This run uses the ASAP7 PDK with modified .lib files. The gates' delay, capacitance and power values were changed, so the results differ from those of the original ASAP7. The other PDK files (.lef, .gds, wire RC) are unchanged.

===== config.mk =====
export PLATFORM = asap7
export DESIGN_NAME = cpu_bus_responder_flat
export DESIGN_NICKNAME = d
export VERILOG_FILES = /design/src/rtl/cpubus_pkg.sv /design/src/rtl/cpu_bus_responder_if.sv /design/src/rtl/cpubus_phase_ctr.sv /design/src/rtl/cpu_bus_responder.sv /design/src/flat_wrapper.sv
export SDC_FILE = /design/constraint.sdc
export NUM_CORES = 1
export LEC_CHECK = 0
export ABC_AREA = 0
export BUFFER_PORTS_ARGS = -buffer_cell BUFx2_ASAP7_75t_R
export CAP_MARGIN = 20
export CELL_PAD_IN_SITES_DETAIL_PLACEMENT = 1
export CELL_PAD_IN_SITES_GLOBAL_PLACEMENT = 2
export CORE_MARGIN = 0.75
export CORE_UTILIZATION = 44
export CORNER = TC
export CTS_CLUSTER_DIAMETER = 20
export DETAILED_ROUTE_END_ITERATION = 6
export HOLD_SLACK_MARGIN = 15.0
export PLACE_DENSITY = 0.95
export SYNTH_ARGS = -nofsm -noshare
export SYNTH_HDL_FRONTEND = slang
export SYNTH_SLANG_ARGS = --single-unit
export TC_NLDM_LIB_FILES = /design/modified/asap7sc7p5t_AO_RVT_TT_nldm_211120.lib /design/modified/asap7sc7p5t_INVBUF_RVT_TT_nldm_220122.lib /design/modified/asap7sc7p5t_OA_RVT_TT_nldm_211120.lib /design/modified/asap7sc7p5t_SIMPLE_RVT_TT_nldm_211120.lib /design/modified/asap7sc7p5t_SEQ_RVT_TT_nldm_220123.lib

===== constraint.sdc =====
# times in ps, capacitances in fF
create_clock -name clk -period 550 [get_ports clk]
set_input_delay 110 -clock clk [delete_from_list [all_inputs] [get_ports clk]]
set_output_delay 110 -clock clk [all_outputs]
set_load 1 [all_outputs]

===== src/rtl/cpubus_pkg.sv =====
// Shared phase map, widths and request-FSM state type for the byte-serial CPU bus
// responder.
package cpubus_pkg;

  localparam int PH_W  = 5;
  localparam int BYTES = 8;

  localparam logic [PH_W-1:0] PH_ADDR_FIRST = 5'd1;
  localparam logic [PH_W-1:0] PH_ADDR_LAST  = 5'd8;
  localparam logic [PH_W-1:0] PH_FLAG       = 5'd9;
  localparam logic [PH_W-1:0] PH_RD_FIRST   = 5'd10;
  localparam logic [PH_W-1:0] PH_RD_LAST    = 5'd17;

  typedef enum logic {
    ST_IDLE = 1'b0,
    ST_REQ  = 1'b1
  } req_state_t;

endpackage


===== src/rtl/cpu_bus_responder_if.sv =====
// Host byte lanes, memory valid/ack port and error flag of the CPU bus responder.
interface cpu_bus_responder_if;

  logic [7:0]  host_ao;
  logic [7:0]  host_d_in;
  logic [7:0]  host_d_out;
  logic        host_d_oe;
  logic        mem_req;
  logic        mem_we;
  logic [63:0] mem_addr;
  logic [63:0] mem_wdata;
  logic        mem_ack;
  logic [63:0] mem_rdata;
  logic        frame_done;
  logic        err;
  logic        err_clr;

  modport slave (
    input  host_ao, host_d_in, mem_ack, mem_rdata, err_clr,
    output host_d_out, host_d_oe, mem_req, mem_we, mem_addr, mem_wdata,
           frame_done, err
  );

  modport master (
    output host_ao, host_d_in, mem_ack, mem_rdata, err_clr,
    input  host_d_out, host_d_oe, mem_req, mem_we, mem_addr, mem_wdata,
           frame_done, err
  );

endinterface


===== src/rtl/cpubus_phase_ctr.sv =====
// Free-running frame phase counter, kept in lockstep with the host's own count.
// o_wrap is a registered pulse produced by the edge that leaves the last phase.
module cpubus_phase_ctr
  import cpubus_pkg::*;
#(
  parameter int LAST_PH = 17
) (
  input  logic            clk,
  input  logic            rst_n,
  output logic [PH_W-1:0] o_ph,
  output logic            o_wrap
);

  logic [PH_W-1:0] r_ph;
  logic            r_wrap;
  logic            w_last;

  assign w_last = (r_ph == PH_W'(LAST_PH));

  always_ff @(posedge clk or negedge rst_n) begin
    if (!rst_n) begin
      r_ph   <= '0;
      r_wrap <= 1'b0;
    end else begin
      r_wrap <= w_last;
      r_ph   <= w_last ? '0 : r_ph + 1'b1;
    end
  end

  assign o_ph   = r_ph;
  assign o_wrap = r_wrap;

endmodule


===== src/rtl/cpu_bus_responder.sv =====
// Target end of the byte-serial CPU bus: deserialises address/data/flag per frame,
// runs a speculative read plus an optional write, and returns read data MSB-first.
module cpu_bus_responder
  import cpubus_pkg::*;
#(
  parameter int         LAST_PH   = 17,
  parameter logic [7:0] FILL_BYTE = 8'hFF
) (
  input logic                clk,
  input logic                rst_n,
  cpu_bus_responder_if.slave bus
);

  logic [PH_W-1:0] w_ph;
  logic            w_wrap;

  logic [63:0] r_addr, r_wdata, r_rbuf, r_maddr, r_mwdata;
  logic        r_wr, r_late, r_err, r_we, r_wpend, r_rdwait;
  req_state_t  r_state, w_state_nxt;

  logic [63:0] w_maddr_nxt, w_mwdata_nxt;
  logic        w_we_nxt, w_wpend_nxt, w_rdwait_nxt;
  logic        w_ph8, w_ph9, w_ack_rd, w_flag_wr, w_rd_ontime, w_d_oe;
  logic [2:0]  w_sel;
  logic [7:0]  w_d_out;

  cpubus_phase_ctr #(.LAST_PH(LAST_PH)) u_phase_ctr (
    .clk    (clk),
    .rst_n  (rst_n),
    .o_ph   (w_ph),
    .o_wrap (w_wrap)
  );

  assign w_ph8       = (w_ph == PH_ADDR_LAST);
  assign w_ph9       = (w_ph == PH_FLAG);
  assign w_ack_rd    = (r_state == ST_REQ) && !r_we && bus.mem_ack;
  assign w_rd_ontime = w_ph9 && w_ack_rd;
  assign w_flag_wr   = w_ph9 && bus.host_ao[0];

  always_ff @(posedge clk or negedge rst_n) begin
    if (!rst_n) begin
      r_addr  <= '0;
      r_wdata <= '0;
      r_rbuf  <= '0;
      r_wr    <= 1'b0;
      r_late  <= 1'b0;
      r_err   <= 1'b0;
    end else begin
      for (int k = 1; k <= BYTES; k++) begin
        if (int'(w_ph) == k) begin
          r_addr[8*k-1 -: 8]  <= bus.host_ao;
          r_wdata[8*k-1 -: 8] <= bus.host_d_in;
        end
      end
      // Read data only counts if it lands in the flag phase; later acks are dropped.
      if (w_ph9) begin
        r_wr   <= bus.host_ao[0];
        r_late <= !w_rd_ontime;
        if (w_rd_ontime) begin
          r_rbuf <= bus.mem_rdata;
        end
      end
      r_err <= (w_ph9 && !w_rd_ontime) ? 1'b1 : (bus.err_clr ? 1'b0 : r_err);
    end
  end

  always_ff @(posedge clk or negedge rst_n) begin
    if (!rst_n) begin
      r_state  <= ST_IDLE;
      r_we     <= 1'b0;
      r_maddr  <= '0;
      r_mwdata <= '0;
      r_wpend  <= 1'b0;
      r_rdwait <= 1'b0;
    end else begin
      r_state  <= w_state_nxt;
      r_we     <= w_we_nxt;
      r_maddr  <= w_maddr_nxt;
      r_mwdata <= w_mwdata_nxt;
      r_wpend  <= w_wpend_nxt;
      r_rdwait <= w_rdwait_nxt;
    end
  end

  // Address and write data are locked at read issue, so the write that follows reuses
  // them even if the host has started shifting the next frame.
  always_comb begin
    w_state_nxt  = r_state;
    w_we_nxt     = r_we;
    w_maddr_nxt  = r_maddr;
    w_mwdata_nxt = r_mwdata;
    w_wpend_nxt  = r_wpend || w_flag_wr;
    w_rdwait_nxt = r_rdwait;
    case (r_state)
      ST_IDLE: begin
        if (w_ph8) begin
          w_state_nxt  = ST_REQ;
          w_we_nxt     = 1'b0;
          w_maddr_nxt  = {bus.host_ao, r_addr[55:0]};
          w_mwdata_nxt = {bus.host_d_in, r_wdata[55:0]};
          w_rdwait_nxt = 1'b0;
        end else if (r_rdwait) begin
          w_state_nxt  = ST_REQ;
          w_we_nxt     = 1'b0;
          w_maddr_nxt  = r_addr;
          w_mwdata_nxt = r_wdata;
          w_rdwait_nxt = 1'b0;
        end else if (r_wpend) begin
          w_state_nxt = ST_REQ;
          w_we_nxt    = 1'b1;
          w_wpend_nxt = 1'b0;
        end
      end
      ST_REQ: begin
        if (w_ph8) begin
          w_rdwait_nxt = 1'b1;
        end
        if (bus.mem_ack) begin
          if (!r_we && (r_wpend || w_flag_wr)) begin
            w_we_nxt    = 1'b1;
            w_wpend_nxt = 1'b0;
          end else begin
            w_state_nxt = ST_IDLE;
          end
        end
      end
      default: w_state_nxt = ST_IDLE;
    endcase
  end

  // Return lane: phase 10 carries the top byte, phase 17 the bottom byte.
  always_comb begin
    w_d_oe  = !r_wr && (w_ph >= PH_RD_FIRST) && (w_ph <= PH_RD_LAST);
    w_sel   = 3'(PH_RD_LAST - w_ph);
    w_d_out = 8'h00;
    if (w_d_oe) begin
      w_d_out = r_late ? FILL_BYTE : r_rbuf[{w_sel, 3'b000} +: 8];
    end
  end

  assign bus.host_d_out = w_d_out;
  assign bus.host_d_oe  = w_d_oe;
  assign bus.mem_req    = (r_state == ST_REQ);
  assign bus.mem_we     = r_we;
  assign bus.mem_addr   = r_maddr;
  assign bus.mem_wdata  = r_mwdata;
  assign bus.frame_done = w_wrap;
  assign bus.err        = r_err;

endmodule


===== src/flat_wrapper.sv =====
// flat-port wrapper written by rule: the top's interface ports become plain ports
module cpu_bus_responder_flat import cpubus_pkg::*;
#(
  parameter int         LAST_PH   = 17,
  parameter logic [7:0] FILL_BYTE = 8'hFF
)
  (clk, rst_n, bus_host_ao, bus_host_d_in, bus_mem_ack, bus_mem_rdata, bus_err_clr, bus_host_d_out, bus_host_d_oe, bus_mem_req, bus_mem_we, bus_mem_addr, bus_mem_wdata, bus_frame_done, bus_err);
  cpu_bus_responder_if bus_i ();
  input logic clk;
  input logic rst_n;
  input wire logic [$bits(bus_i.host_ao)-1:0] bus_host_ao;
  input wire logic [$bits(bus_i.host_d_in)-1:0] bus_host_d_in;
  input wire logic [$bits(bus_i.mem_ack)-1:0] bus_mem_ack;
  input wire logic [$bits(bus_i.mem_rdata)-1:0] bus_mem_rdata;
  input wire logic [$bits(bus_i.err_clr)-1:0] bus_err_clr;
  output wire logic [$bits(bus_i.host_d_out)-1:0] bus_host_d_out;
  output wire logic [$bits(bus_i.host_d_oe)-1:0] bus_host_d_oe;
  output wire logic [$bits(bus_i.mem_req)-1:0] bus_mem_req;
  output wire logic [$bits(bus_i.mem_we)-1:0] bus_mem_we;
  output wire logic [$bits(bus_i.mem_addr)-1:0] bus_mem_addr;
  output wire logic [$bits(bus_i.mem_wdata)-1:0] bus_mem_wdata;
  output wire logic [$bits(bus_i.frame_done)-1:0] bus_frame_done;
  output wire logic [$bits(bus_i.err)-1:0] bus_err;
  assign bus_i.host_ao = bus_host_ao;
  assign bus_i.host_d_in = bus_host_d_in;
  assign bus_i.mem_ack = bus_mem_ack;
  assign bus_i.mem_rdata = bus_mem_rdata;
  assign bus_i.err_clr = bus_err_clr;
  assign bus_host_d_out = bus_i.host_d_out;
  assign bus_host_d_oe = bus_i.host_d_oe;
  assign bus_mem_req = bus_i.mem_req;
  assign bus_mem_we = bus_i.mem_we;
  assign bus_mem_addr = bus_i.mem_addr;
  assign bus_mem_wdata = bus_i.mem_wdata;
  assign bus_frame_done = bus_i.frame_done;
  assign bus_err = bus_i.err;
  cpu_bus_responder #(.LAST_PH(LAST_PH), .FILL_BYTE(FILL_BYTE)) u_core (.clk(clk), .rst_n(rst_n), .bus(bus_i));
endmodule

===== asap7_excerpts/config.mk =====
# From asap7/config.mk (excerpt)
# A value set with ?= is a default, which the design's own settings replace.
export DONT_USE_CELLS          = *x1p*_ASAP7* *xp*_ASAP7*
export DONT_USE_CELLS          += SDF* ICG*
export IO_PLACER_H             ?= M4
export IO_PLACER_V             ?= M5
export MIN_ROUTING_LAYER       ?= M2
export MIN_CLK_ROUTING_LAYER   ?= M4
export MAX_ROUTING_LAYER       ?= M7

===== asap7_excerpts/tech.lef =====
# From asap7/lef/asap7_tech_1x_201209.lef (excerpt)
LAYER M1
  TYPE ROUTING ;
  DIRECTION VERTICAL ;
  PITCH 0.036 ;
  WIDTH 0.018 ;
END M1
LAYER M2
  TYPE ROUTING ;
  DIRECTION HORIZONTAL ;
  WIDTH 0.018 ;
  PITCH 0.045 0.036 ;
END M2
LAYER M3
  TYPE ROUTING ;
  DIRECTION VERTICAL ;
  PITCH 0.036 ;
  WIDTH 0.018 ;
END M3
LAYER M4
  TYPE ROUTING ;
  DIRECTION HORIZONTAL ;
  PITCH 0.048 ;
  WIDTH 0.024 ;
END M4
LAYER M5
  TYPE ROUTING ;
  DIRECTION VERTICAL ;
  PITCH 0.048 ;
  WIDTH 0.024 ;
END M5
LAYER M6
  TYPE ROUTING ;
  DIRECTION HORIZONTAL ;
  PITCH 0.064 ;
  WIDTH 0.032 ;
END M6
LAYER M7
  TYPE ROUTING ;
  DIRECTION VERTICAL ;
  PITCH 0.064 ;
  WIDTH 0.032 ;
  TYPE ROUTING ;
  DIRECTION VERTICAL ;
END M7
# From asap7/lef/asap7sc7p5t_28_R_1x_220121a.lef (excerpt)
SITE asap7sc7p5t
  CLASS CORE ;
  SIZE 0.054 BY 0.270 ;
END asap7sc7p5t

===== asap7_excerpts/setRC.tcl =====
# From asap7/setRC.tcl (excerpt)
# kohm/um and fF/um, for estimates until the routed wires are extracted.
set_layer_rc -layer M2 -resistance 4.62311E-02 -capacitance 1.84542E-01
set_layer_rc -layer M3 -resistance 3.63251E-02 -capacitance 1.53955E-01
set_layer_rc -layer M4 -resistance 2.03083E-02 -capacitance 1.89434E-01
set_layer_rc -layer M5 -resistance 1.93005E-02 -capacitance 1.71593E-01
set_layer_rc -layer M6 -resistance 1.18619E-02 -capacitance 1.76146E-01
set_layer_rc -layer M7 -resistance 1.25311E-02 -capacitance 1.47030E-01
set_wire_rc -signal -resistance 3.23151E-02 -capacitance 1.73323E-01
set_wire_rc -clock -resistance 5.13971E-02 -capacitance 1.44549E-01

===== asap7_excerpts/modified/cells.lib =====
/* modified .lib: these are not the original PDK's values */
/* Excerpt of the modified library that the flow read. Cells: for some kinds of gate, the type with
   the most instances after synthesis (run 1). It also covers part of the worst setup path after
   layout (run 1). Delay tables are given for some arcs of that path, cut to the rows and columns
   near its slews and loads. Of an arc's conditions, only those that set its delay on the path are
   kept. The other tables are samples, cut to their first index points. All files have the units and
   conditions of the first. Other cells, attributes and tables are omitted. */
/* /design/modified/asap7sc7p5t_AO_RVT_TT_nldm_211120.lib (modified) */
library (asap7sc7p5t_AO_RVT_TT_nldm_211120) {
  delay_model : table_lookup;
  capacitive_load_unit (1,ff);
  leakage_power_unit : "1pW";
  time_unit : "1ps";
  voltage_unit : "1V";
  nom_voltage : 0.7;
  lu_table_template (delay_template_7x7_x1) {
    variable_1 : input_net_transition;
    variable_2 : total_output_net_capacitance;
  }
  power_lut_template (power_template_7x7_x1) {
    variable_1 : input_transition_time;
    variable_2 : total_output_net_capacitance;
  }
  cell (AO21x1_ASAP7_75t_R) {
    area : 0.08748;
    leakage_power () {
      value : 80.0798;
    }
    pin (Y) {
      direction : output;
      function : "(A1 * A2) + (B)";
      timing () {
        related_pin : "B";
        timing_sense : positive_unate;
        timing_type : combinational;
        when : "(!A1 * A2)";
        cell_fall (delay_template_7x7_x1) {
          index_1 ("5, 10, 20");
          index_2 ("0.72, 1.44");
          values ( \
            "27.2611, 31.2582", \
            "28.8965, 32.894", \
            "32.2488, 36.2197" \
          );
        }
      }
      internal_power () {
        related_pin : "B";
        when : "(!A1 * !A2)";
        rise_power (power_template_7x7_x1) {
          index_1 ("5, 10, 20");
          index_2 ("0.72, 1.44");
          values ( \
            "0.149587, 0.155586", \
            "0.14343, 0.149091", \
            "0.137397, 0.142168" \
          );
        }
      }
    }
    pin (A1) {
      direction : input;
      capacitance : 0.550465;
    }
    pin (A2) {
      direction : input;
      capacitance : 0.56432;
    }
    pin (B) {
      direction : input;
      capacitance : 0.56503;
    }
  }
  cell (AOI21x1_ASAP7_75t_R) {
    area : 0.11664;
    pin (Y) {
      direction : output;
      function : "(!A1 * !B) + (!A2 * !B)";
      timing () {
        related_pin : "A2";
        timing_sense : negative_unate;
        timing_type : combinational;
        cell_rise (delay_template_7x7_x1) {
          index_1 ("10, 20");
          index_2 ("0.36, 0.72, 1.44");
          values ( \
            "13.3686, 15.2284, 18.9802", \
            "16.3345, 18.4924, 22.4923" \
          );
        }
      }
    }
    pin (A1) {
      direction : input;
      capacitance : 1.10139;
    }
    pin (A2) {
      direction : input;
      capacitance : 0.953656;
    }
    pin (B) {
      direction : input;
      capacitance : 1.12303;
    }
  }
}
/* /design/modified/asap7sc7p5t_INVBUF_RVT_TT_nldm_220122.lib (modified) */
library (asap7sc7p5t_INVBUF_RVT_TT_nldm_211120) {
  lu_table_template (delay_template_7x7_x1) {
    variable_1 : input_net_transition;
    variable_2 : total_output_net_capacitance;
  }
  cell (BUFx2_ASAP7_75t_R) {
    area : 0.0729;
    leakage_power () {
      value : 110.505;
    }
    pin (Y) {
      direction : output;
      function : "A";
      timing () {
        related_pin : "A";
        timing_sense : positive_unate;
        timing_type : combinational;
        cell_rise (delay_template_7x7_x1) {
          index_1 ("20, 40");
          index_2 ("1.44, 2.88");
          values ( \
            "18.6545, 21.4326", \
            "23.2084, 26.0736" \
          );
        }
      }
    }
    pin (A) {
      direction : input;
      capacitance : 0.582364;
    }
  }
  cell (BUFx3_ASAP7_75t_R) {
    area : 0.08748;
    pin (Y) {
      direction : output;
      function : "A";
      timing () {
        related_pin : "A";
        timing_sense : positive_unate;
        timing_type : combinational;
        cell_rise (delay_template_7x7_x1) {
          index_1 ("10, 20");
          index_2 ("23.04, 46.08, 92.16");
          values ( \
            "39.4532, 65.106, 116.308", \
            "42.1078, 67.7634, 118.96" \
          );
        }
      }
    }
    pin (A) {
      direction : input;
      capacitance : 0.686253;
    }
  }
  cell (INVx1_ASAP7_75t_R) {
    area : 0.04374;
    leakage_power () {
      value : 62.4137;
    }
    pin (Y) {
      direction : output;
      function : "!A";
      timing () {
        related_pin : "A";
        timing_sense : negative_unate;
        timing_type : combinational;
        cell_fall (delay_template_7x7_x1) {
          index_1 ("80, 160");
          index_2 ("2.88, 5.76, 11.52, 23.04");
          values ( \
            "32.5327, 46.1996, 66.6755, 103.055", \
            "43.4782, 62.4537, 90.2866, 131.801" \
          );
        }
      }
    }
    pin (A) {
      direction : input;
      capacitance : 0.669522;
    }
  }
}
/* /design/modified/asap7sc7p5t_OA_RVT_TT_nldm_211120.lib (modified) */
library (asap7sc7p5t_OA_RVT_TT_nldm_211120) {
  lu_table_template (delay_template_7x7_x1) {
    variable_1 : input_net_transition;
    variable_2 : total_output_net_capacitance;
  }
  cell (OA211x2_ASAP7_75t_R) {
    area : 0.11664;
    pin (Y) {
      direction : output;
      function : "(A1 * B * C) + (A2 * B * C)";
      timing () {
        related_pin : "B";
        timing_sense : positive_unate;
        timing_type : combinational;
        when : "(A1 * A2 * C)";
        cell_fall (delay_template_7x7_x1) {
          index_1 ("40, 80");
          index_2 ("1.44, 2.88");
          values ( \
            "59.6598, 64.6223", \
            "77.072, 82.1721" \
          );
        }
      }
    }
    pin (A1) {
      direction : input;
      capacitance : 0.600353;
    }
    pin (A2) {
      direction : input;
      capacitance : 0.635797;
    }
    pin (B) {
      direction : input;
      capacitance : 0.484389;
    }
    pin (C) {
      direction : input;
      capacitance : 0.497478;
    }
  }
  cell (OA21x2_ASAP7_75t_R) {
    area : 0.10206;
    leakage_power () {
      value : 133.367;
    }
    pin (Y) {
      direction : output;
      function : "(A1 * B) + (A2 * B)";
    }
    pin (A1) {
      direction : input;
      capacitance : 0.682261;
    }
    pin (A2) {
      direction : input;
      capacitance : 0.719416;
    }
    pin (B) {
      direction : input;
      capacitance : 0.704364;
    }
  }
}
/* /design/modified/asap7sc7p5t_SIMPLE_RVT_TT_nldm_211120.lib (modified) */
library (asap7sc7p5t_SIMPLE_RVT_TT_nldm_211120) {
  lu_table_template (delay_template_7x7_x1) {
    variable_1 : input_net_transition;
    variable_2 : total_output_net_capacitance;
  }
  power_lut_template (power_template_7x7_x1) {
    variable_1 : input_transition_time;
    variable_2 : total_output_net_capacitance;
  }
  cell (AND3x1_ASAP7_75t_R) {
    area : 0.08748;
    leakage_power () {
      value : 97.7372;
    }
    pin (Y) {
      direction : output;
      function : "(A * B * C)";
      timing () {
        related_pin : "A";
        timing_sense : positive_unate;
        timing_type : combinational;
        cell_rise (delay_template_7x7_x1) {
          index_1 ("5, 10, 20");
          index_2 ("0.72, 1.44, 2.88");
          values ( \
            "19.7129, 23.117, 28.9388", \
            "20.8791, 24.3258, 30.0807", \
            "23.4586, 26.8062, 32.6178" \
          );
        }
      }
    }
    pin (A) {
      direction : input;
      capacitance : 0.572062;
    }
    pin (B) {
      direction : input;
      capacitance : 0.536425;
    }
    pin (C) {
      direction : input;
      capacitance : 0.535721;
    }
  }
  cell (NAND2x1_ASAP7_75t_R) {
    area : 0.08748;
    leakage_power () {
      value : 119.519;
    }
    pin (Y) {
      direction : output;
      function : "(!A) + (!B)";
      timing () {
        related_pin : "A";
        timing_sense : negative_unate;
        timing_type : combinational;
        cell_rise (delay_template_7x7_x1) {
          index_1 ("5, 10");
          index_2 ("0.72, 1.44");
          values ( \
            "14.3204, 18.411", \
            "16.6876, 20.9125" \
          );
        }
      }
    }
    pin (A) {
      direction : input;
      capacitance : 1.44567;
    }
    pin (B) {
      direction : input;
      capacitance : 1.44588;
    }
  }
  cell (NOR2x1_ASAP7_75t_R) {
    area : 0.08748;
    leakage_power () {
      value : 103.399;
    }
    pin (Y) {
      direction : output;
      function : "(!A * !B)";
      timing () {
        related_pin : "A";
        timing_sense : negative_unate;
        timing_type : combinational;
        cell_rise (delay_template_7x7_x1) {
          index_1 ("5, 10, 20");
          index_2 ("0.72, 1.44, 2.88");
          values ( \
            "10.8255, 14.098, 20.545", \
            "12.5793, 15.8777, 22.3581", \
            "15.3639, 19.0341, 25.5493" \
          );
        }
      }
      internal_power () {
        related_pin : "B";
        rise_power (power_template_7x7_x1) {
          index_1 ("5, 10, 20");
          index_2 ("0.72, 1.44, 2.88");
          values ( \
            "0.335279, 0.34185, 0.346572", \
            "0.324649, 0.33476, 0.337565", \
            "0.317351, 0.322738, 0.328724" \
          );
        }
      }
    }
    pin (A) {
      direction : input;
      capacitance : 1.38188;
    }
    pin (B) {
      direction : input;
      capacitance : 1.40371;
    }
  }
  cell (OR2x2_ASAP7_75t_R) {
    area : 0.08748;
    leakage_power () {
      value : 97.6209;
    }
    pin (Y) {
      direction : output;
      function : "(A) + (B)";
      timing () {
        related_pin : "A";
        timing_sense : positive_unate;
        timing_type : combinational;
        cell_rise (delay_template_7x7_x1) {
          index_1 ("5, 10, 20");
          index_2 ("1.44, 2.88");
          values ( \
            "19.6246, 23.203", \
            "21.4958, 25.0911", \
            "25.0675, 28.6164" \
          );
        }
      }
    }
    pin (A) {
      direction : input;
      capacitance : 0.511784;
    }
    pin (B) {
      direction : input;
      capacitance : 0.525972;
    }
  }
  cell (TIEHIx1_ASAP7_75t_R) {
    area : 0.04374;
    leakage_power () {
      value : 1.00836;
    }
    pin (H) {
      direction : output;
      function : "1";
    }
  }
  cell (XNOR2x2_ASAP7_75t_R) {
    area : 0.16038;
    leakage_power () {
      value : 264.921;
    }
    pin (Y) {
      direction : output;
      function : "(A * B) + (!A * !B)";
      timing () {
        related_pin : "A";
        timing_sense : positive_unate;
        timing_type : combinational;
        when : "B";
        cell_rise (delay_template_7x7_x1) {
          index_1 ("5, 10, 20");
          index_2 ("1.44, 2.88, 5.76");
          values ( \
            "27.7067, 32.3826, 40.4126", \
            "29.1675, 33.8428, 41.8744", \
            "32.012, 36.6718, 44.6735" \
          );
        }
      }
    }
    pin (A) {
      direction : input;
      capacitance : 1.23527;
    }
    pin (B) {
      direction : input;
      capacitance : 1.19424;
    }
  }
}
/* /design/modified/asap7sc7p5t_SEQ_RVT_TT_nldm_220123.lib (modified) */
library (asap7sc7p5t_SEQ_RVT_TT_nldm_220123) {
  lu_table_template (delay_template_7x7) {
    variable_1 : input_net_transition;
    variable_2 : total_output_net_capacitance;
  }
  power_lut_template (passive_power_template_7x1) {
    variable_1 : input_transition_time;
  }
  cell (DFFASRHQNx1_ASAP7_75t_R) {
    area : 0.37908;
    leakage_power () {
      value : 279.898;
    }
    pin (QN) {
      direction : output;
      function : "IQN";
      timing () {
        related_pin : "CLK";
        timing_sense : non_unate;
        timing_type : rising_edge;
        cell_rise (delay_template_7x7) {
          index_1 ("5, 10, 20");
          index_2 ("0.72, 1.44, 2.88");
          values ( \
            "50.2603, 55.3431, 63.7016", \
            "51.9505, 57.0317, 65.3958", \
            "55.2388, 60.3369, 68.692" \
          );
        }
      }
    }
    pin (CLK) {
      direction : input;
      capacitance : 0.64343;
      internal_power () {
        when : "(!D * !RESETN * !SETN * !QN)";
        rise_power (passive_power_template_7x1) {
          index_1 ("5, 10");
          values ( \
            "0.234972, 0.232415" \
          );
        }
      }
    }
    pin (D) {
      direction : input;
      capacitance : 0.780734;
    }
    pin (RESETN) {
      direction : input;
      capacitance : 1.02831;
    }
    pin (SETN) {
      direction : input;
      capacitance : 1.50044;
    }
    ff (IQN,IQNN) {
      clear : "!SETN";
      clocked_on : "CLK";
      next_state : "!D";
      preset : "!RESETN";
    }
  }
}

# results with the modified .lib
; Word-level counts from Yosys, hierarchy flattened
; Cells that the tools add are included.
[classes]
reduce_logical = 17
n_shift = 1
n_addsub = 2
muxes = 29
bitwise = 1
eq_ne = 15
magnitude_cmp = 2
[ops]
columns = op, count
row1 = 2-to-1 mux 64 bit, 4
row2 = variable part select 64 x 7 -> 8 bit, 1
row3 = "equality test 5 x 4 -> 1 bit, second input constant", 6
row4 = 2-to-1 mux 1 bit, 18
row5 = 2-to-1 mux 8 bit, 2
row6 = "equality test 5 x 3 -> 1 bit, second input constant", 2
row7 = "equality test 5 bit, second input constant", 2
row8 = logical AND 1 bit, 8
row9 = case mux 1 bit (2 select lines), 4
row10 = "inequality test 2 bit, second input constant", 3
row11 = "adder 5 x 1 -> 5 bit, second input constant", 1
row12 = "equality test 5 x 2 -> 1 bit, second input constant", 1
row13 = "greater-or-equal comparator 5 x 4 -> 1 bit, second input constant", 1
row14 = "less-or-equal comparator 5 bit, second input constant", 1
row15 = 2-to-1 mux 5 bit, 1
row16 = "inequality test 4 x 1 -> 1 bit, second input constant", 1
row17 = AND reduction 2 bit, 2
row18 = nonzero test 2 bit, 2
row19 = zero test 1 bit, 3
row20 = AND reduction 3 bit, 1
row21 = "subtractor 1 x 3 -> 3 bit, first input constant", 1
row22 = logical OR 1 bit, 1
row23 = NOT 1 bit, 1
[word_totals]
register_bits = 333
output_inout_bits = 141
input_bits = 84
word_cells = 95

; Depth between registers and ports, before layout
; Gate-level depths: netlist (run 1).
[logic_depth]
word_depth = 7
depth_mapped = 10
mapped_depth_nobuf = 5

; By module
; A second synthesis (run 1) with hierarchy kept.
[unflattened]
cells_unflattened = 1354
area_unflattened_um2 = 214.224
[modules_own_cells]
columns = module, area_each_um2, instances, cells_per_inst, seq_area_each_um2
row1 = cpu_bus_responder, 210.331, 1, 1329, 123.959
row2 = cpubus_phase_ctr, 3.893, 1, 25, 2.274

; Worst setup path after synthesis (run 1)
; Ideal clock, no wire load.
[synth_path]
path_kind = register to output
start = register u_core.u_phase_ctr.r_ph[0] (netlist: u_core.u_phase_ctr.o_ph[0])
end = output port bus_host_d_out[3]
t_arrival_ps = 275.0
required_time_ps = 440.0
stages_incl_launch_ff = 7
slack_ps = 165.0
n_path_buf = 1
path_cell_list = DFFASRHQNx1 BUFx4f INVx2 NAND2x1 OA222x2 NOR2x1 AO21x1
[synth_between]
elab_chain_len = 4
elab_cells_between_ends = 8
cone_classes = add/sub: 1 / order compare: 2 / shift: 1 / mux: 2 / reduce/logical: 2
[synth_rtl]
columns = item, line
row1 = from (decl), cpubus_phase_ctr.sv:14  ; logic [PH_W-1:0] r_ph;
row2 = from (signal assigned), cpubus_phase_ctr.sv:26  ; r_ph <= w_last ? '0 : r_ph + 1'b1;
row3 = subtractor 1 x 3 -> 3 bit / greater-or-equal comparator 5 x 4 -> 1 bit (equally long branches), "cpu_bus_responder.sv:134, cpu_bus_responder.sv:133"
row4 = variable part select 64 x 7 -> 8 bit / logical AND 1 bit (equally long branches), "cpu_bus_responder.sv:137, cpu_bus_responder.sv:133"
row5 = 2-to-1 mux 8 bit / logical AND 1 bit (equally long branches), "cpu_bus_responder.sv:137, cpu_bus_responder.sv:133"
row6 = 2-to-1 mux 8 bit (*), cpu_bus_responder.sv:136  ; if (w_d_oe) begin
row7 = to (decl), flat_wrapper.sv:16  ; output wire logic [$bits(bus_i.host_d_out)-1:0] bus_host_d_out;
; Mark *: on every way between the ends. The rest lies on a longest branch, timed or not.

; Worst setup path after layout (run 1)
[layout_path]
start = register u_core.u_phase_ctr.r_ph[1] (netlist: u_core.u_phase_ctr.o_ph[1])
end = output port bus_host_d_out[2]
; Same word-level chain as after synthesis.

; Cells and area after synthesis (run 1), for the excerpt's cell types
[synth_cell_usage]
columns = cell, count, area_um2
row1 = DFFASRHQNx1, 333, 126.234
row2 = AO21x1, 200, 17.496
row3 = NOR2x1, 181, 15.834
row4 = INVx1, 148, 6.474
row5 = OA21x2, 133, 13.574
row6 = NAND2x1, 133, 11.635
row7 = BUFx2, 45, 3.280
row8 = BUFx3, 34, 2.974
row9 = OA211x2, 19, 2.216
row10 = AND3x1, 14, 1.225
row11 = OR2x2, 8, 0.700
row12 = AOI21x1, 7, 0.816
row13 = XNOR2x2, 2, 0.321
row14 = TIEHIx1, 1, 0.044
row15 = other types (22), 92, 12.918
row16 = total, 1350, 215.740

; Slew, load and delay along the final worst setup path (run 1)
; Loads are pin plus wire capacitance. Wire resistance can move a delay away from a plain table lookup.
[layout_launch]
path_kind = register to output
launch_clk_at_ps = 78.4
[layout_arcs]
columns = cell, pins, edge_in_out, wire_delay_in_ps, input_slew_ps, load_fF, cell_delay_ps
row1 = DFFASRHQNx1, CLK -> QN, rise -> rise, 0.0, 15.8, 0.72, 53.8
row2 = BUFx3, A -> Y, rise -> rise, 0.1, 18.3, 33.86, 48.4
row3 = INVx1, A -> Y, rise -> fall, 5.9, 97.0, 7.76, 57.0
row4 = OA211x2, B -> Y, fall -> fall, 0.6, 72.6, 0.73, 71.4
row5 = AO21x1, B -> Y, fall -> fall, 0.1, 18.6, 1.05, 33.6
row6 = AO21x1, A1 -> Y, fall -> fall, 0.2, 15.9, 1.18, 32.7
row7 = AOI21x1, A2 -> Y, fall -> rise, 0.1, 16.9, 1.24, 20.3
row8 = BUFx2, A -> Y, rise -> rise, 0.2, 38.6, 1.39, 22.7
[layout_path_end]
t_arrival_ps = 425.5
required_time_ps = 440.0
slack_ps = 14.5

# results with the modified .lib
==> parameters.txt, run 1 <==
Parameter                              Value

Outcome
  Outcome ... finished, final reports clean

Critical path
  Crit path capture type ... output pin
  Critical path launch point ... u_core.u_phase_ctr.o_ph[1]$_DFF_PN0_
  Worst endpoint data arrival time ... approximately 430 ps
  Setup slack of the most critical reg-to-reg path ... approximately 110 ps
  Largest fanout of any net on the critical path ... 33
  FF-to-FF End ... u_core.bus.mem_addr[0]$_DFFE_PN0P_
  Launching point of the worst reg2reg path ... u_core.u_phase_ctr.o_ph[0]$_DFF_PN0_
  Termination of the worst setup path ... bus_host_d_out[2]
  CP required ... roughly 440 ps
  Type of the worst setup path ... reg -> out
  Register-to-Register Path Depth ... 7
  Type of origin of the critical path ... flip-flop

Yosys
  Area share of xor/xnor cells in the synthesized design ... 0.00149
  Area share of and/or/nand/nor cells after synthesis ... 0.148
  Post-synth design cell area ... 216 sq um
  Main flop type after synthesis ... DFFASRHQNx1
  Flop and latch count out of synthesis ... about 330
  Warnings, synthesis ... 1
  Compound-cell area share of the yosys netlist ... 0.190
  Combinational family with the most area after synthesis ... compound AO/OA/AOI/OAI gates
  Number of cells produced by synthesis ... about 1.4k
  Distinct cells, synth ... 36
  Share of flip-flops with an asynchronous set or reset ... 1.00
  Sequential-to-total area share from yosys stat ... 0.585
  Post-synthesis adder-cell area fraction ... 0
  Post-Synthesis Mean Instance Area ... approximately 0.16 sq um

Die
  Row count ... 81
  Die W ... 23.6 um
  Total core area ... roughly 480 sq um
  Area enclosed by the die boundary ... 559 sq um
  Number of top-level pins ... 225
  Overall die height ... about 24 um
  Initial Utilization ... 0.447

Routing
  DRT antenna net count ... 0
  Post-detailed-route DRC marker count ... 0
  Router iterations before antenna repair ... 4
  DRC marker count from the first detailed-route iteration ... about 370
  Vias after detailed routing ... between 10k and 15k
  Total Routed Length ... about 4.7 mm
  Via count normalized by instance count ... slightly below 7
  Mean routed wirelength per cell ... 2.32 um

Global routing
  First-pass GRT wire length ... 7.23 mm
  Aggregate global-route resource usage ... 0.100
  Number of global-route vias before repair ... about 13k
  GRT overflow ... 0
  Maximum number of pins on one net before global-route repair ... 91

Clocking
  CTS clock-pin slew for the worst setup and hold paths ... approximately 16 ps
  Number of levels in the clock H-tree ... 1
  Latest clock arrival within the worst-skew pair ... 78 ps
  Clk root buf ... BUFx8
  TritonCTS clock tree ... done
  Clock buffer depth ... 3
  Clock buffer count from CTS ... 20
  Hold Buf Count CTS ... 0
  Clock sink count ... 333

Cells and area
  Combined area of the multi-input logic cells ... between 70 and 80 sq um
  Final std cells w/o fill ... roughly 2.0k
  Antenna Diode Count ... 0
  Count of fill cells added during filler insertion ... about 3.2k
  Layout Nets ... ~2k
  Signed area change from the synthesized netlist to the final layout ... 17.1%
  Share of layout cells above drive strength 1 ... 0.254
  Sequential cell area ... approximately 130 sq um

STA
  Fmax ... about 1900 MHz
  Final number of setup-violating endpoints ... 0
  Slew of the pin with the lowest slew margin ... approximately 240 ps
  Number of hold violations in the final report ... 0
  Slew Viols, Final ... 0
  Setup TNS ... 0 ps
  Worst hold margin ... just over 30 ps
  Minimum clock period ... about 540 ps
  Maximum clock skew at final layout ... ~9.4 ps
  Period utilisation layout ... 0.974
  RSZ-0062 raised after global routing ... false
  Worst-case headroom to the max-slew limit ... 0.244

Pwr
  VDD IR max ... 0.00696 V
  Leakage power summed over all cells ... 147 nW
  Power density over cell area ... ~10000 nW/um^2

Worst hold path
  Class of the worst hold path ... in -> async

Place
  Cells after DPL ... between 1.5k and 2k
  Port Buf Inserts ... roughly 220
  DP HPWL ... 3.30 mm
  GP Congestion ... roughly 0.57

Job
  Total of max-cap violations ... 0
per-stage QoR:
stage	cell area [sq um]	setup slack [ps]	power [W]	util
2_1_floorplan	230	165	0.00165	-
3_3_place_gp	244	51.7	0.00193	0.506
3_5_place_dp	244	41.9	0.00194	0.506
4_1_cts	252	4.49	0.00256	0.523
5_1_grt	253	1.73	0.00263	0.523
6_report	253	14.5	0.00255	0.523
cell families (layout without fill, tap and decap cells):
group                     after synthesis  after routing
and+or+nand+nor                       361            361
other                                   1            333
DFF                                   333            333
xor gates and xnor gates                2              2
buffers and inverters                 245            432
AOI/OAI and AO/OA                     408            408
cell usage after synthesis, types with 3 or more instances:
| library cell | n | area share |
|---|---|---|
| AND2x2 | 6 | 0.0024 |
| AND3x1 | 14 | 0.0057 |
| AND4x1 | 5 | 0.0024 |
| AO21x1 | 200 | 0.081 |
| AO22x1 | 20 | 0.012 |
| AO22x2 | 8 | 0.0054 |
| AOI21x1 | 7 | 0.0038 |
| BUFx12f | 10 | 0.012 |
| BUFx2 | 45 | 0.015 |
| BUFx3 | 34 | 0.014 |
| BUFx4f | 4 | 0.0022 |
| DFFASRHQNx1 | 333 | 0.59 |
| INVx1 | 148 | 0.030 |
| INVx2 | 3 | 0.00081 |
| NAND2x1 | 133 | 0.054 |
| NOR2x1 | 181 | 0.073 |
| OA211x2 | 19 | 0.010 |
| OA21x2 | 133 | 0.063 |
| OA222x2 | 8 | 0.0065 |
| OA22x2 | 4 | 0.0027 |
| OAI21x1 | 4 | 0.0022 |
| OR2x2 | 8 | 0.0032 |
| OR3x1 | 6 | 0.0024 |
power breakdown:
group / leakage [nW] / switching (W) / internal (W)
registers: 58.7 / 0.000140 / 0.000877
logic: 78.5 / 0.000410 / 0.000495
clock network: 9.95 / 0.000310 / 0.000315
registers in the layout, indices dropped and copies added, names as in the netlist:
register / cells
u_core.bus.mem_wdata: 64
u_core.u_phase_ctr.o_wrap: 1
u_core.bus.err: 1
u_core.r_addr: 64
u_core.bus.mem_we: 1
u_core.r_late: 1
u_core.r_wr: 1
u_core.r_wpend: 1
u_core.r_rdwait: 1
u_core.r_wdata: 64
u_core.bus.mem_addr: 64
u_core.bus.mem_req: 1
u_core.r_rbuf: 64
u_core.u_phase_ctr.o_ph: 5
worst max-delay path, stage by stage (launching register included):
cell and delay (ps):
DFFASRHQNx1 54, BUFx3 48, INVx1 57, OA211x2 71, AO21x1 34, AO21x1 33
AOI21x1 20, BUFx2 23
placed cells by master (no fill, tap or decap), types with 3 or more instances in the layout:
cell           n
BUFx16f       18
OR2x2          8
OA222x2        8
TIEHIx1      333
BUFx8          4
AND3x1        14
AND2x2         6
DFFASRHQNx1  333
INVx1        150
AND4x1         5
AO22x2         8
OA21x2       133
AO21x1       200
AO22x1        20
OA22x2         4
AOI21x1        7
BUFx6f         4
BUFx2        223
NAND2x1      131
NOR2x1       181
NAND2x2        3
INVx3          4
OAI21x1        4
OA211x2       19
INVx2          6
BUFx3         17
OR3x1          6
BUFx10         3
final cells by class:
| cell class | count | area share |
|---|---|---|
| clock buffers | 23 | 0.0284 |
| clock inverters | 10 | 0.00254 |
| inverters | 151 | 0.0264 |
| multi-input cells | 771 | 0.291 |
| flip-flops and latches | 333 | 0.500 |
| well taps | 162 | 0.0187 |
| tie cells | 333 | 0.0577 |
| repair buffers | 248 | 0.0757 |
worst min-delay path by stage:
stage | from | endpoint | slack, ps | cells after the start
after floorplan | u_core.u_phase_ctr.o_ph[0]$_DFF_PN0_ | u_core.u_phase_ctr.o_ph[0]$_DFF_PN0_ | 50 | 0
after global placement | u_core.r_addr[63]$_DFFE_PN0P_ | u_core.r_addr[63]$_DFFE_PN0P_ | 61 | 1
after detailed placement | u_core.bus.err$_DFFE_PN0P_ | u_core.bus.err$_DFFE_PN0P_ | 62 | 1
after CTS | bus_err_clr | u_core.bus.err$_DFFE_PN0P_ | 38 | 2
after global routing | rst_n | u_core.bus.mem_addr[51]$_DFFE_PN0P_ | 29 | 1
final | rst_n | u_core.bus.mem_addr[50]$_DFFE_PN0P_ | 31 | 1
timing repair:
| item | 4_1_cts | 5_1_grt |
|---|---|---|
| setup buffers | 1 | 1 |
| resized for setup | 2 | 1 |
| setup endpoints to repair | 8 | 6 |
| hold endpoints to repair | 0 | 0 |
| pin swaps | 0 | 1 |
metal layers:
metal	track usage	up-vias	part of all wire	routed length, um
M4	0.0229	135	0.095	449
M2	0.240	7994	0.37	1750
M3	0.213	788	0.51	2400
M1	-	5031	-	-
M7	0	-	0	0
M5	0.0152	0	0.022	104
M6	0	0	0	0
(Power assumes the default switching activity.)
==> inputs of run 2 (changes only) <==
--- a/config.mk
+++ b/config.mk
@@ -11,13 +11,15 @@
 export CELL_PAD_IN_SITES_DETAIL_PLACEMENT = 1
 export CELL_PAD_IN_SITES_GLOBAL_PLACEMENT = 2
 export CORE_MARGIN = 0.75
-export CORE_UTILIZATION = 44
+export CORE_UTILIZATION = 43
 export CORNER = TC
 export CTS_CLUSTER_DIAMETER = 20
 export DETAILED_ROUTE_END_ITERATION = 6
 export HOLD_SLACK_MARGIN = 15.0
-export PLACE_DENSITY = 0.95
+export PLACE_DENSITY = 0.93
 export SYNTH_ARGS = -nofsm -noshare
 export SYNTH_HDL_FRONTEND = slang
+export SYNTH_HIERARCHICAL = 1
+export SYNTH_MINIMUM_KEEP_SIZE = 0
 export SYNTH_SLANG_ARGS = --single-unit
 export TC_NLDM_LIB_FILES = /design/modified/asap7sc7p5t_AO_RVT_TT_nldm_211120.lib /design/modified/asap7sc7p5t_INVBUF_RVT_TT_nldm_220122.lib /design/modified/asap7sc7p5t_OA_RVT_TT_nldm_211120.lib /design/modified/asap7sc7p5t_SIMPLE_RVT_TT_nldm_211120.lib /design/modified/asap7sc7p5t_SEQ_RVT_TT_nldm_220123.lib
# results with the modified .lib
==> run 2 against run 1 <==
Effect of this change: cell count increased by 0.94%; largest power group unchanged; critical endpoint is now bus_host_d_out[4]; global-route usage about the same; sequential power about the same; die area increased by 1.5%; sequential share of layout area decreased by 0.12 points; hold slack improved by 4.1 ps; first-iteration DRC count increased by 0.27%.
==> parameters.txt, run 2 <==
Parameter                              Value

Die
  Overall die height ... 23.8 um (was 23.6 um)
  Number of top-level pins ... 225 (unchanged)
  Row count ... 82 (was 81)
  Die W ... 23.8 um (was 23.6 um)
  Total core area ... 494 sq um (was 483 sq um)
  Area enclosed by the die boundary ... 567 sq um (was 559 sq um)
  Initial Utilization ... 0.434 (was 0.447)

STA
  Slew Viols, Final ... 0 (unchanged)
  Final number of setup-violating endpoints ... 0 (unchanged)
  RSZ-0062 raised after global routing ... false (unchanged)
  Setup TNS ... 0 ps (unchanged)
  Number of hold violations in the final report ... 0 (unchanged)
  Period utilisation layout ... 0.976 (was 0.974)
  Minimum clock period ... 537 ps (was 536 ps)
  Worst-case headroom to the max-slew limit ... 0.207 (was 0.244)
  Maximum clock skew at final layout ... 7.78 ps (was 9.42 ps)
  Slew of the pin with the lowest slew margin ... 254 ps (was 242 ps)
  Fmax ... 1860 MHz (was 1870 MHz)
  Worst hold margin ... 35.2 ps (was 31.2 ps)

Worst hold path
  Class of the worst hold path ... in -> async (unchanged)

Critical path
  Register-to-Register Path Depth ... 8 (was 7)
  Crit path capture type ... output pin (unchanged)
  Critical path launch point ... u_core/u_phase_ctr/o_ph[0]$_DFF_PN0_ (was u_core.u_phase_ctr.o_ph[1]$_DFF_PN0_)
  FF-to-FF End ... u_core/bus.mem_wdata[5]$_DFFE_PN0P_ (was u_core.bus.mem_addr[0]$_DFFE_PN0P_)
  Type of the worst setup path ... reg -> out (unchanged)
  CP required ... 440 ps (about the same)
  Type of origin of the critical path ... flip-flop (unchanged)
  Launching point of the worst reg2reg path ... u_core/u_phase_ctr/o_ph[1]$_DFF_PN0_ (was u_core.u_phase_ctr.o_ph[0]$_DFF_PN0_)
  Setup slack of the most critical reg-to-reg path ... 71 ps (was 114 ps)
  Worst endpoint data arrival time ... 427 ps (was 426 ps)
  Largest fanout of any net on the critical path ... 31 (was 33)

Cells and area
  Combined area of the multi-input logic cells ... 72.6 sq um (was 73.4 sq um)
  Share of layout cells above drive strength 1 ... 0.270 (was 0.254)
  Layout Nets ... 1956 (was 1942)
  Layout Cell Area excl Fill ... 253 sq um (about the same)
  Signed area change from the synthesized netlist to the final layout ... 18.2% (was 17.1%)
  Sequential cell area ... 126 sq um (unchanged)
  Final core utilization ... 0.513 (was 0.523)
  Highest-count cells in the layout ignoring fill and taps ... 333 x DFFASRHQNx1, 333 x TIEHIx1, 223 x BUFx2 (unchanged)
  Count of fill cells added during filler insertion ... 3263 (was 3154)
  Antenna Diode Count ... 0 (unchanged)

Yosys
  Area share of and/or/nand/nor cells after synthesis ... 0.152 (was 0.148)
  Area share of xor/xnor cells in the synthesized design ... 0.000749 (was 0.00149)
  Most frequent cells after synthesis ... 333 x DFFASRHQNx1, 196 x AO21x1, 184 x NOR2x1 (was 333 x DFFASRHQNx1, 200 x AO21x1, 181 x NOR2x1)
  Combinational family with the most area after synthesis ... compound AO/OA/AOI/OAI gates (unchanged)
  Distinct cells, synth ... 36 (unchanged)
  Compound-cell area share of the yosys netlist ... 0.186 (was 0.190)
  Post-synthesis adder-cell area fraction ... 0 (unchanged)
  Post-synth design cell area ... 214 sq um (was 216 sq um)
  Library cell with the largest summed area after synthesis ... DFFASRHQNx1 (unchanged)
  Most frequent cell after synthesis ... DFFASRHQNx1 (unchanged)
  Flop and latch count out of synthesis ... 333 (unchanged)
  Top cell type's share of synthesized area ... 0.589 (was 0.585)
  Share of flip-flops with an asynchronous set or reset ... 1.00 (unchanged)
  Sequential-to-total area share from yosys stat ... 0.589 (was 0.585)
  Main flop type after synthesis ... DFFASRHQNx1 (unchanged)
  Post-Synthesis Mean Instance Area ... 0.158 sq um (was 0.160 sq um)
  Main area contributors after synthesis ... DFFASRHQNx1 59%, AO21x1 8.0%, OA21x2 7.9% (was DFFASRHQNx1 59%, AO21x1 8.1%, NOR2x1 7.3%)
  Number of cells produced by synthesis ... 1354 (was 1350)
  Warnings, synthesis ... 34 (was 1)

Routing
  Via count normalized by instance count ... 6.73 (was 6.87)
  Mean routed wirelength per cell ... 2.30 um (was 2.32 um)
  M2 WL ... 1.86 mm (was 1.75 mm)
  Post-detailed-route DRC marker count ... 0 (unchanged)
  M3 routed wirelength ... 2.40 mm (about the same)
  WL M4 ... 341 um (was 449 um)
  DRT antenna net count ... 0 (unchanged)
  Vias after detailed routing ... 13.8k (was 13.9k)
  DRC marker count from the first detailed-route iteration ... 368 (was 367)
  Router iterations before antenna repair ... 4 (unchanged)
  Total Routed Length ... 4.72 mm (was 4.71 mm)

Clocking
  Clk root buf ... BUFx8 (unchanged)
  CTS clock-pin slew for the worst setup and hold paths ... 17 ps (was 16 ps)
  Clock sink count ... 333 (unchanged)
  Clock buffer depth ... 3 (unchanged)
  TritonCTS clock tree ... done (unchanged)
  Number of levels in the clock H-tree ... 1 (unchanged)
  Clock buffer count from CTS ... 20 (unchanged)
  Hold Buf Count CTS ... 0 (unchanged)
  Latest clock arrival within the worst-skew pair ... 78 ps (about the same)

Outcome
  Outcome ... finished, final reports clean (unchanged)

Pwr
  Leakage power summed over all cells ... 151 nW (was 147 nW)
  Power density over cell area ... 10000 nW/um^2 (was 10100 nW/um^2)
  VDD IR max ... 0.00359 V (was 0.00696 V)
  Final total power ... 0.00254 W (was 0.00255 W)

Place
  Port Buf Inserts ... 224 (unchanged)
  Placement-stage cell area ... 244 sq um (about the same)
  DP HPWL ... 3.29 mm (was 3.30 mm)
  GP Congestion ... 0.543 (was 0.571)

Global routing
  GRT overflow ... 0 (unchanged)
  Maximum number of pins on one net before global-route repair ... 109 (was 91)
  Aggregate global-route resource usage ... 0.100 (about the same)
  First-pass GRT wire length ... 7.22 mm (was 7.23 mm)
  Number of global-route vias before repair ... 13.0k (was 12.9k)

Job
  Total of max-cap violations ... 0 (unchanged)
==> run 2: changes by cell type after synthesis, moves of 4 or more <==
cell,change
OA21x2,+32
AO22x1,-20
NAND2x1,+11
AND2x2,+7
AO22x2,-7
BUFx2,-7
BUFx12f,-5
AO21x1,-4
OA22x2,+4
OR3x1,-4
==> run 2: worst max path at each step <==
| stage | end | slack (ps) | cells past startpoint |
|---|---|---|---|
| after CTS | bus_host_d_out[7] | 2 | 7 |
| after global placement | bus_host_d_out[4] | 67 | 7 |
| after detailed placement | bus_host_d_out[4] | 61 | 7 |
| after global routing | bus_host_d_out[4] | 3 | 7 |
| after floorplan | bus_host_d_out[0] | 142 | 9 |
| final | bus_host_d_out[4] | 13 | 7 |
==> run 2: area by class of cell <==
type                       count  area share
sequential                   333       0.499
multi-input combinational    777       0.287
timing repair buffer         254      0.0778
tie                          333      0.0575
clock buffer                  23      0.0283
inverter                     153      0.0271
tap                          164      0.0189
clock inverter                13     0.00501
==> run 2: routing by layer <==
metal / share of wire / global-route usage
M3: 0.51 / 0.210
M7: 0 / 0
M2: 0.39 / 0.242
M6: 0 / 0
M5: 0.026 / 0.0180
M4: 0.072 / 0.0194
==> run 2: cell families (layout without fill, tap and decap cells) <==
group | Yosys count | count (layout)
and+or+nand+nor | 370 | 370
buffers and inverters | 242 | 443
AOI/OAI and AO/OA | 406 | 406
xor gates and xnor gates | 1 | 1
other | 2 | 333
DFF | 333 | 333
==> run 2: through the flow <==
step           cells  worst slack (ps)
4_1_cts         2049              1.58
6_report        2050              13.2
3_5_place_dp    2013              61.3
5_1_grt         2050              2.75
2_1_floorplan   1685               142
3_3_place_gp    2013              67.4
==> run 2: worst max-delay path, cell delays in order, from the launching register on <==
cell	delay, ps
DFFASRHQNx1	85
INVx5	44
INVx6	31
OA211x2	56
OA22x2	33
AO221x1	44
AOI21x1	20
BUFx2	22
==> run 2: power by group <==
part | internal [W] | total, W | switching (W)
Sequential | 0.000868 | 0.00101 | 0.000145
Combinational | 0.000478 | 0.000872 | 0.000394
Clock | 0.000324 | 0.000650 | 0.000325
Total | 0.00167 | 0.00253 | 0.000864
==> run 2: timing repair <==
item | CTS | global route
resized for setup | 3 | 3
setup buffers | 0 | 1
pin swaps | 0 | 1
setup endpoints to repair | 7 | 8
==> inputs of run 3 (changes only) <==
--- a/config.mk
+++ b/config.mk
@@ -17,6 +17,7 @@
 export DETAILED_ROUTE_END_ITERATION = 6
 export HOLD_SLACK_MARGIN = 15.0
 export PLACE_DENSITY = 0.93
+export RECOVER_POWER = 50
 export SYNTH_ARGS = -nofsm -noshare
 export SYNTH_HDL_FRONTEND = slang
 export SYNTH_HIERARCHICAL = 1
# results with the modified .lib
==> run 3 against run 2 <==
Effect of this change: the flow now finishes with violations (max-capacitance violations, max-slew violations); count of clock-buffer cells in the layout is the same; critical path depth is the same; clock power is essentially flat; via count grew 0.37%; die area is the same; sequential power is essentially flat; utilization shrank 0.071 points; setup slack gained 0.82 ps; sequential cell count is the same; routed wire length grew 0.11%; cell count is the same; fmax grew 0.15%; largest cell class unchanged.
==> parameters.txt, run 3 (synthesis gave the netlist of run 2 again) <==
Parameter                              Value

Die
  Number of top-level pins ... 225 (unchanged)
  Initial Utilization ... 0.434 (unchanged)
  Total core area ... 494 sq um (unchanged)
  Row count ... 82 (unchanged)
  Overall die height ... 23.8 um (unchanged)
  Area enclosed by the die boundary ... 567 sq um (unchanged)
  Die W ... 23.8 um (unchanged)

Clocking
  Clock sink count ... 333 (unchanged)
  CTS clock-pin slew for the worst setup and hold paths ... 18 ps (was 17 ps)
  Clock buffer depth ... 3 (unchanged)
  Clock buffer count from CTS ... 20 (unchanged)
  Number of levels in the clock H-tree ... 1 (unchanged)
  Latest clock arrival within the worst-skew pair ... 77 ps (was 78 ps)
  Hold Buf Count CTS ... 0 (unchanged)
  Clk root buf ... BUFx8 (unchanged)
  TritonCTS clock tree ... done (unchanged)

Outcome
  Violations in the final reports ... max-capacitance violations, max-slew violations
  Outcome ... finished, violations left (was finished, final reports clean)

STA
  Period utilisation layout ... 0.974 (was 0.976)
  Slew of the pin with the lowest slew margin ... 552 ps (was 254 ps)
  Worst-case headroom to the max-slew limit ... -0.726 (was 0.207)
  Fmax ... 1870 MHz (was 1860 MHz)
  Minimum clock period ... 536 ps (was 537 ps)
  Number of hold violations in the final report ... 0 (unchanged)
  Setup TNS ... 0 ps (unchanged)
  Post-route setup slack ... 14.1 ps (was 13.2 ps)
  Maximum clock skew at final layout ... 8.64 ps (was 7.78 ps)
  Slew Viols, Final ... 195 (was 0)
  Final number of setup-violating endpoints ... 0 (unchanged)
  RSZ-0062 raised after global routing ... false (unchanged)

Cells and area
  Layout Nets ... 1956 (unchanged)
  Antenna Diode Count ... 0 (unchanged)
  Final std cells w/o fill ... 2050 (unchanged)
  Signed area change from the synthesized netlist to the final layout ... 18.0% (was 18.2%)
  Count of fill cells added during filler insertion ... 3265 (was 3263)
  Share of layout cells above drive strength 1 ... 0.270 (unchanged)
  Layout Cell Area excl Fill ... 253 sq um (about the same)
  Highest-count cells in the layout ignoring fill and taps ... 333 x DFFASRHQNx1, 333 x TIEHIx1, 229 x BUFx2 (was 333 x DFFASRHQNx1, 333 x TIEHIx1, 223 x BUFx2)

Critical path
  Worst path max stage delay ... 85 ps (about the same)
  Largest fanout of any net on the critical path ... 31 (unchanged)
  CP required ... 440 ps (about the same)
  Standard cell with the maximum stage delay on the critical path ... DFFASRHQNx1 (unchanged)
  Cell-by-cell trace of the critical path ... INVx5 > INVx6 > OA211x2 > OA22x2 > AO221x1 > AOI21x1 > BUFx2 (unchanged)
  Worst endpoint data arrival time ... 426 ps (was 427 ps)
  Type of the worst setup path ... reg -> out (unchanged)
  Crit path capture type ... output pin (unchanged)
  Type of origin of the critical path ... flip-flop (unchanged)

Worst hold path
  Class of the worst hold path ... in -> reg (was in -> async)

Pwr
  Leakage power summed over all cells ... 150 nW (was 151 nW)
  Final total power ... 0.00253 W (was 0.00254 W)
  VDD IR max ... 0.00359 V (about the same)
  Power density over cell area ... 10000 nW/um^2 (about the same)

Place
  DP Worst Slack ... 61.3 ps (unchanged)
  Placement-stage cell area ... 244 sq um (unchanged)
  Port Buf Inserts ... 224 (unchanged)
  DP HPWL ... 3.29 mm (unchanged)
  Cells after DPL ... 2013 (unchanged)
  GP Congestion ... 0.543 (unchanged)

Routing
  Total Routed Length ... 4.72 mm (about the same)
  DRT antenna net count ... 0 (unchanged)
  Post-detailed-route DRC marker count ... 0 (unchanged)
  Vias after detailed routing ... 13.8k (about the same)
  DRC marker count from the first detailed-route iteration ... 371 (was 368)
  Via count normalized by instance count ... 6.75 (was 6.73)
  Mean routed wirelength per cell ... 2.30 um (about the same)
  Router iterations before antenna repair ... 4 (unchanged)

Global routing
  Maximum number of pins on one net before global-route repair ... 109 (unchanged)
  GRT overflow ... 0 (unchanged)
  Number of global-route vias before repair ... 13.0k (unchanged)
  Aggregate global-route resource usage ... 0.100 (unchanged)
  First-pass GRT wire length ... 7.22 mm (unchanged)

Job
  Total of max-cap violations ... 2 (was 0)
[run 3: cell types whose count changed in the layout (fill, tap and decap cells not counted)]
cell	previous run	this run
BUFx10	3	2
BUFx2	223	229
BUFx6f	5	4
BUFx3	22	19
BUFx8	4	3
[run 3: critical path, delay by kind of cell, from the launching register on]
kind	cells	cell delay, ps
flops	1	85
buf+inv	3	97
compound gates	4	152
[run 3: final timing paths]
check | start | cells past startpoint | endpoint | slack, ps
hold reg to reg | u_core/r_wr$_DFFE_PN0P_ | 1 | u_core/r_wr$_DFFE_PN0P_ | 66
hold / removal | bus_mem_rdata[0] | 2 | u_core/r_rbuf[0]$_DFFE_PN0P_ | 55
setup reg to reg | u_core/u_phase_ctr/o_ph[1]$_DFF_PN0_ | 8 | u_core/bus.mem_wdata[5]$_DFFE_PN0P_ | 75
setup / recovery | u_core/u_phase_ctr/o_ph[0]$_DFF_PN0_ | 7 | bus_host_d_out[4] | 14
max in group asynchronous | rst_n | 2 | u_core/r_rbuf[46]$_DFFE_PN0P_ | 114
min in group asynchronous | rst_n | 1 | u_core/bus.mem_addr[35]$_DFFE_PN0P_ | 92
[run 3: where the power goes]
part	total, W	leakage [nW]	internal [W]	switching [W]
Sequential	0.00101	58.7	0.000869	0.000145
Combinational	0.000871	80.7	0.000477	0.000394
Clock	0.000649	10.7	0.000324	0.000325
[run 3: final cells by class]
class | count | area [sq um] | area share
clock buffers | 23 | 7.17 | 0.0284
clock inverters | 13 | 1.27 | 0.00502
inverters | 153 | 6.85 | 0.0271
multi-input cells | 777 | 72.6 | 0.287
flip-flops and latches | 333 | 126 | 0.499
well taps | 164 | 4.78 | 0.0189
tie cells | 333 | 14.6 | 0.0576
repair buffers | 254 | 19.3 | 0.0765
[run 3: stage by stage]
| stage | util | hold slack, ps |
|---|---|---|
| floorplan | - | 60.4 |
| global placement | 0.495 | 62.2 |
| detailed placement | 0.495 | 64.3 |
| CTS | 0.512 | 40.8 |
| global route | 0.512 | 49.3 |
| finish | 0.512 | 54.9 |
[run 3: timing repair]
action	4_1_cts	5_1_grt
gates cloned	0	0
setup buffers	0	1
setup endpoints to repair	7	8
pin swaps	0	1
resized for setup	3	3
[run 3: per-layer routing]
metal / vias up / wire length (um) / track usage
M7: - / 0 / 0
M5: 0 / 124 / 0.0180
M3: 715 / 2400 / 0.210
M4: 129 / 343 / 0.0194
M1: 5017 / - / -
M2: 7983 / 1850 / 0.242
M6: 0 / 0 / 0
